`src/rtl/reg_file_latched.sv`:
```
// MIPS register file: 2 read ports, 1 write port, r0 hardwired to zero, optional
// write-to-read bypass, registered A/B operand latches and a sequenced bulk-clear engine.
module reg_file_latched #(
  parameter int unsigned DATA_W = 32,
  parameter int unsigned ADDR_W = 5,
  parameter int unsigned BYPASS = 1
) (
  input  logic              clk,
  input  logic              reset,
  input  logic              Reg_Write_i,
  input  logic [ADDR_W-1:0] Write_Register_i,
  input  logic [DATA_W-1:0] Write_Data_i,
  input  logic [ADDR_W-1:0] Read_Register_1_i,
  input  logic [ADDR_W-1:0] Read_Register_2_i,
  input  logic              Latch_En_i,
  input  logic              Clear_i,
  output logic [DATA_W-1:0] Read_Data_1_o,
  output logic [DATA_W-1:0] Read_Data_2_o,
  output logic [DATA_W-1:0] A_o,
  output logic [DATA_W-1:0] B_o,
  output logic              Busy_o
);

  localparam int unsigned       DEPTH    = 1 << ADDR_W;
  localparam logic [ADDR_W-1:0] LAST_IDX = ADDR_W'(DEPTH - 1);
  localparam logic [ADDR_W-1:0] ZERO_IDX = '0;
  localparam logic [ADDR_W-1:0] ONE_IDX  = ADDR_W'(1);

  typedef enum logic {
    S_IDLE  = 1'b0,
    S_CLEAR = 1'b1
  } state_t;

  state_t              r_state;
  logic [ADDR_W-1:0]   r_cnt;
  logic                r_busy;
  logic [DATA_W-1:0]   r_regs [DEPTH];
  logic [DATA_W-1:0]   r_a;
  logic [DATA_W-1:0]   r_b;
  logic                w_wr_en;
  logic [DATA_W-1:0]   w_rd1;
  logic [DATA_W-1:0]   w_rd2;

  assign w_wr_en = Reg_Write_i && !r_busy && (Write_Register_i != ZERO_IDX);

  // Read port 1: zero for r0 or while clearing, then bypass, then storage
  always_comb begin
    w_rd1 = r_regs[Read_Register_1_i];
    if ((Read_Register_1_i == ZERO_IDX) || r_busy) begin
      w_rd1 = '0;
    end else if ((BYPASS != 0) && Reg_Write_i && (Read_Register_1_i == Write_Register_i)) begin
      w_rd1 = Write_Data_i;
    end
  end

  always_comb begin
    w_rd2 = r_regs[Read_Register_2_i];
    if ((Read_Register_2_i == ZERO_IDX) || r_busy) begin
      w_rd2 = '0;
    end else if ((BYPASS != 0) && Reg_Write_i && (Read_Register_2_i == Write_Register_i)) begin
      w_rd2 = Write_Data_i;
    end
  end

  // Storage: the clear engine owns the array while busy, so writes are dropped
  always_ff @(posedge clk or negedge reset) begin
    if (!reset) begin
      for (int i = 0; i < DEPTH; i++) begin
        r_regs[i] <= '0;
      end
    end else if (r_busy) begin
      r_regs[r_cnt] <= '0;
    end else if (w_wr_en) begin
      r_regs[Write_Register_i] <= Write_Data_i;
    end
  end

  // Clear sequencer; r0 is never written so the sweep starts at 1
  always_ff @(posedge clk or negedge reset) begin
    if (!reset) begin
      r_state <= S_IDLE;
      r_cnt   <= ZERO_IDX;
      r_busy  <= 1'b0;
    end else begin
      case (r_state)
        S_IDLE: begin
          if (Clear_i) begin
            r_state <= S_CLEAR;
            r_cnt   <= ONE_IDX;
            r_busy  <= 1'b1;
          end
        end
        S_CLEAR: begin
          if (r_cnt == LAST_IDX) begin
            r_state <= S_IDLE;
            r_cnt   <= ZERO_IDX;
            r_busy  <= 1'b0;
          end else begin
            r_cnt <= r_cnt + ONE_IDX;
          end
        end
        default: begin
          r_state <= S_IDLE;
          r_cnt   <= ZERO_IDX;
          r_busy  <= 1'b0;
        end
      endcase
    end
  end

  always_ff @(posedge clk or negedge reset) begin
    if (!reset) begin
      r_a <= '0;
      r_b <= '0;
    end else if (Latch_En_i) begin
      r_a <= w_rd1;
      r_b <= w_rd2;
    end
  end

  assign Read_Data_1_o = w_rd1;
  assign Read_Data_2_o = w_rd2;
  assign A_o           = r_a;
  assign B_o           = r_b;
  assign Busy_o        = r_busy;

endmodule

```
`config.mk`:
```
export PLATFORM = asap7
export DESIGN_NAME = reg_file_latched
export DESIGN_NICKNAME = d
export VERILOG_FILES = /design/src/rtl/reg_file_latched.sv
export SDC_FILE = /design/constraint.sdc
export NUM_CORES = 2
export LEC_CHECK = 0
export BUFFER_PORTS_ARGS = -buffer_cell BUFx2_ASAP7_75t_R
export CAP_MARGIN = 20
export CELL_PAD_IN_SITES_DETAIL_PLACEMENT = 1
export CELL_PAD_IN_SITES_GLOBAL_PLACEMENT = 1
export CORE_AREA = 1 1 48.1 48.3
export CORNER = TC
export DETAILED_ROUTE_END_ITERATION = 8
export DIE_AREA = 0 0 49.1 49.3
export GPL_TIMING_DRIVEN = 0
export PLACE_DENSITY = 0.75
export SLEW_MARGIN = 20
export SYNTH_ARGS = -nofsm -noshare
export SYNTH_HDL_FRONTEND = slang
export SYNTH_SLANG_ARGS = --single-unit
```
`constraint.sdc`:
```
# times in ps, capacitances in fF
create_clock -name clk -period 830 [get_ports clk]
set_clock_uncertainty 10 [all_clocks]
set_input_delay 41.5 -clock clk [delete_from_list [all_inputs] [get_ports clk]]
set_output_delay 41.5 -clock clk [all_outputs]
set_load 5 [all_outputs]
```
; ---- Word-level counts from Yosys, hierarchy flattened
; Index checks and enable logic that the tools add are counted.
[totals]
regBits = 1095
out_inout_bits = 129
word_cells = 96
[op_classes]
addsub = 1
magnitude_cmp = 6
n_eq_ne = 5
n_mux = 26
bitwise_logic = 7
n_reduce_logical = 14
[op_table]
columns = op, count
row1 = $mux W1024, 2
row2 = $and A1024 B1024 Y1024, 1
row3 = $bwmux W1024, 1
row4 = $not A1024 Y1024, 1
row5 = $bmux W32 S5, 2
row6 = $demux W32 S5, 2
row7 = $mux W32, 10
row8 = $ge A6 B6 Y1 const B, 4
row9 = $not A5 Y6, 4
row10 = $lt A6 B1 Y1 const B, 2
row11 = $eq A5 B5 Y1, 2
row12 = $logic_not A5 Y1, 2
row13 = $mux W5, 2
row14 = $pmux W5 S2, 1
row15 = $logic_and A1 B1 Y1, 6
row16 = $add A5 B1 Y5 const B, 1
row17 = $eq A5 B5 Y1 const B, 1
row18 = $reduce_bool A5 Y1, 1
row19 = $mux W1, 4
row20 = $pmux W1 S2, 2
row21 = $logic_or A1 B1 Y1, 2
row22 = $ne A2 B1 Y1 const B, 1
row23 = $ne A2 B2 Y1 const B, 1
row24 = $reduce_and A2 Y1, 1
row25 = other kinds (3), 3

; ---- Longest topological paths before layout
[logic_depth]
ltp_word = 8
mapped_depth = 10

; ---- Worst setup path before layout
; No wires, ideal clock.
[synth_path]
kind = input port to output port
start = in Read_Register_1_i[0]
end = out Read_Data_1_o[14]
arrival_time_ps = 302.6
required_ps = 778.5
setup_slack_ps = 475.9
stages = 9
n_path_buf = 4
path_cell_list = BUFx2 > BUFx3 > BUFx2 > BUFx3 > NAND2x1 > OA211x2 > OR4x1 > AND3x1 > OA31x2
[synth_via]
elab_chain_cells = 6
[synth_lines]
columns = element, line_no
row1 = "start, declared", 13  ; input logic [ADDR_W-1:0] Read_Register_1_i,
row2 = $not A5 Y6 (implied by the code), 48  ; w_rd1 = r_regs[Read_Register_1_i];
row3 = $bmux W32 S5, 48
row4 = $mux W32 (implied by the code) (2 in series), 48
row5 = $mux W32, 51  ; end else if ((BYPASS != 0) && Reg_Write_i && (Read_Register_1_i == Write_Register_i)) begin
row6 = $mux W32 (*), 49  ; if ((Read_Register_1_i == ZERO_IDX) || r_busy) begin
row7 = "end, declared", 17  ; output logic [DATA_W-1:0] Read_Data_1_o,
; Every way passes the cells marked *; elsewhere a longest branch is shown, timed or not. The select of a mux whose other input is x is not followed.

; ---- Worst setup path after layout
[layout_path]
start = in Read_Register_2_i[2]
end = out Read_Data_2_o[28]
[layout_via]
elab_chain_cells = 6
[layout_lines]
columns = element, line_no
row1 = "start, declared", 14  ; input logic [ADDR_W-1:0] Read_Register_2_i,
row2 = $not A5 Y6 (implied by the code), 57  ; w_rd2 = r_regs[Read_Register_2_i];
row3 = $bmux W32 S5, 57
row4 = $mux W32 (implied by the code) (2 in series), 57
row5 = $mux W32, 60  ; end else if ((BYPASS != 0) && Reg_Write_i && (Read_Register_2_i == Write_Register_i)) begin
row6 = $mux W32 (*), 58  ; if ((Read_Register_2_i == ZERO_IDX) || r_busy) begin
row7 = "end, declared", 18  ; output logic [DATA_W-1:0] Read_Data_2_o,
; Marked as above.

==> impl_metrics.json <==
{
  "grt_use_total_pct": 23.0,
  "rr_worst_depth": 7,
  "ys_seq_elements": 1095,
  "cts_tree": "done",
  "diodes": 0,
  "finalNonFillerCells": 9225,
  "hold_path_depth": 4,
  "die_h_um": 49.3,
  "io_pins": 181,
  "clkPwrFrac_pct": 26.1,
  "finalSetupViolCount": 0,
  "wl_per_cell_um": 5.29,
  "p_leak_nw": 744,
  "die-width_um": 49.1,
  "ant_nets": 0,
  "clk-insertion-delay-late_ps": 105,
  "grt_max_degree": 77,
  "syn_area_per_cell_um2": 0.136,
  "synth_cell_types": 36,
  "powerDensity_mw_per_mm2": 5290,
  "clk_pin_slew_ps": 17,
  "numCtsBuffers": 67,
  "power_frac_comb_pct": 36.9,
  "hold_viol": 0,
  "firstDrtPassIters": 6,
  "cts_setup_buffers": 0,
  "synthCells": 7289,
  "rsz0062_at_grt": "false",
  "layout.nets": 8794,
  "p_sw_share_pct": 37.9,
  "num_vias": 95048,
  "r2r_end": "r_regs[110]",
  "first_iter_violations": 3297,
  "period_share_pct": 65.7,
  "reg2reg_setup_slack_ps": 398,
  "dpl.cell_count": 9008,
  "syn_area_um2": 991,
  "row_count": 174,
  "drv_slew": 0,
  "cts.sink_count": 1095,
  "synthArstFlopShare_pct": 100,
  "wl_m4_um": 11100,
  "finalSetupTns_ps": 0,
  "max-cap-violations": 0,
  "syn_to_final_growth_pct": 12.5,
  "holdBufCountCts": 101,
  "p_int_mw": 3.66,
  "holdPathEnd": "r_regs[21]",
  "status": "completed",
  "start_util_pct": 44.9,
  "arrival_ps": 494,
  "core_mm2": 0.00221,
  "ir_drop_mv": 3.05,
  "wl_um": 48800,
  "grt_pass1_vias": 76928,
  "cts_max_path_buffers": 3,
  "power_frac_seq_pct": 37.0,
  "end_kind": "output pin",
  "dpl.hpwl_um": 37200,
  "synth_ff_type": "DFFASRHQNx1",
  "wl_m3_um": 21000,
  "die_area_mm2": 0.00242,
  "drive_gt1_share_pct": 27.7,
  "relSlewSlack_pct": 35.3,
  "tightestPinTransition_ps": 207,
  "cts-root-buf": "BUFx16f",
  "top_layer": "M7",
  "max_freq_ghz": 1.83,
  "worstHoldStart": "Write_Data_i[21]",
  "overflow": 0,
  "critPathKind": "input port to output pin",
  "hp-class": "input port to register",
  "power_switching_mw": 2.24,
  "required_ps": 779,
  "r2r-start": "Busy_o",
  "worstPathMaxFanout": 10,
  "portBuffers": 172,
  "drc": 0,
  "grt_pass1_wl_um": 62300,
  "ys_warn_count": 1,
  "gp_congestion": 0.731,
  "worstSetupStartpointType": "input port",
  "vias_per_cell": 10.3,
  "ys_seq_area_share_pct": 41.9,
  "num-fill-cells": 14843,
  "h-tree-depth": 3,
  "fin_crit_ps": 546,
  "wirelength_m2_um": 13000
}
registers in the layout, summed over array words and instances, names as in the netlist:
register	count
A_o	32
r_regs	1024
r_cnt	5
Busy_o	1
r_state	1
B_o	32
power groups by stage:
stage	Clock (mW)	Combinational, mW	Sequential [mW]
after floorplan	0	1.61	2.12
after global placement	0	2.03	2.22
final	1.54	2.18	2.19
after CTS	1.52	2.10	2.18
after detailed placement	0	2.08	2.20
after global routing	1.57	2.21	2.20
cells in the mapped netlist, types with 63 or more instances:
library cell	count	area [um2]
INVx1	1127	49.3
DFFASRHQNx1	1095	415
BUFx2	764	55.7
NAND2x1	755	66.0
OA211x2	680	79.3
AO22x1	514	67.4
AO32x1	481	56.1
AO21x1	439	38.4
OR3x1	303	26.5
AND2x2	265	23.2
OA21x2	222	22.7
AOI221x1	160	32.7
NOR2x1	135	11.8
AOI22x1	64	9.33
AND3x1	63	5.51
logic make-up after synthesis:
| group | synth area share (%) |
|---|---|
| AND/OR/NAND/NOR | 13.9 |
| flip-flops | 41.9 |
| XOR/XNOR | 0.113 |
| other | 0.00441 |
| buffers and inverters | 11.2 |
| AO/OA/AOI/OAI | 32.9 |
worst max-delay path: stages:
cell      delay (ps)
BUFx2             25
INVx1             31
AND2x2            30
BUFx2             69
BUFx2             68
AOI221x1          47
AOI22x1           31
AOI221x1          67
BUFx2             54
worst max path at each step:
| stage | to | start |
|---|---|---|
| after detailed placement | Read_Data_2_o[28] | Read_Register_2_i[2] |
| after global placement | r_regs[910] | reset |
| after floorplan | Read_Data_1_o[14] | Read_Register_1_i[0] |
| after CTS | Read_Data_2_o[28] | Read_Register_2_i[2] |
| final | Read_Data_2_o[28] | Read_Register_2_i[2] |
| after global routing | Read_Data_2_o[28] | Read_Register_2_i[2] |
stage by stage:
step / hold WS (ps) / total power, mW / setup slack (ps) / utilization [%] / area, um2
2_1_floorplan: 10.3 / 3.73 / 476 / - / 1040
3_3_place_gp: 49.6 / 4.26 / -1532 / 48.2 / 1060
3_5_place_dp: 50.0 / 4.28 / 315 / 48.5 / 1070
4_1_cts: 0.301 / 5.80 / 314 / 50.5 / 1120
5_1_grt: 9.72 / 5.98 / 302 / 50.5 / 1120
6_report: 13.3 / 5.90 / 284 / 50.5 / 1120
layer usage:
metal | track usage, % | vias up
M7 | 0.323 | -
M6 | 0.956 | 26
M5 | 9.00 | 295
M4 | 16.7 | 2058
M3 | 42.3 | 12596
M2 | 46.1 | 52473
M1 | - | 27600
area by class of cell:
| class | instances | area, um2 | share of cell area (%) |
|---|---|---|---|
| multi-input combinational | 4260 | 465 | 41.7 |
| sequential | 1095 | 415 | 37.2 |
| buffer | 805 | 61.8 | 5.54 |
| inverter | 1128 | 49.4 | 4.42 |
| tie | 1095 | 47.9 | 4.29 |
| clock buffer | 93 | 33.6 | 3.01 |
| timing repair buffer | 290 | 27.5 | 2.47 |
| tap | 436 | 12.7 | 1.14 |
| clock inverter | 23 | 2.25 | 0.201 |
cells in the final DEF (no fill, tap or decap), types with 2 or more instances in the layout:
| cell type | count |
|---|---|
| BUFx10 | 5 |
| OAI21x1 | 32 |
| OA211x2 | 680 |
| BUFx2 | 1044 |
| BUFx24 | 81 |
| AOI22x1 | 64 |
| AND2x4 | 2 |
| OR3x1 | 303 |
| BUFx6f | 8 |
| AO32x1 | 481 |
| INVx4 | 8 |
| AND3x1 | 63 |
| AOI221x1 | 160 |
| INVx5 | 3 |
| BUFx8 | 8 |
| AO21x1 | 439 |
| AND4x1 | 12 |
| INVx1 | 1127 |
| AO22x1 | 514 |
| OR4x1 | 25 |
| NOR3x1 | 2 |
| INVx3 | 9 |
| AOI21x1 | 8 |
| OA22x2 | 2 |
| TIEHIx1 | 1095 |
| XOR2x2 | 2 |
| NOR2x1 | 135 |
| INVx6 | 2 |
| BUFx3 | 19 |
| AND2x2 | 265 |
| BUFx16f | 9 |
| XNOR2x2 | 5 |
| BUFx12f | 11 |
| AO221x1 | 45 |
| NAND2x1 | 755 |
| OA31x2 | 40 |
| OA21x2 | 222 |
| BUFx4f | 3 |
| DFFASRHQNx1 | 1095 |
(Power assumes the default switching activity.)
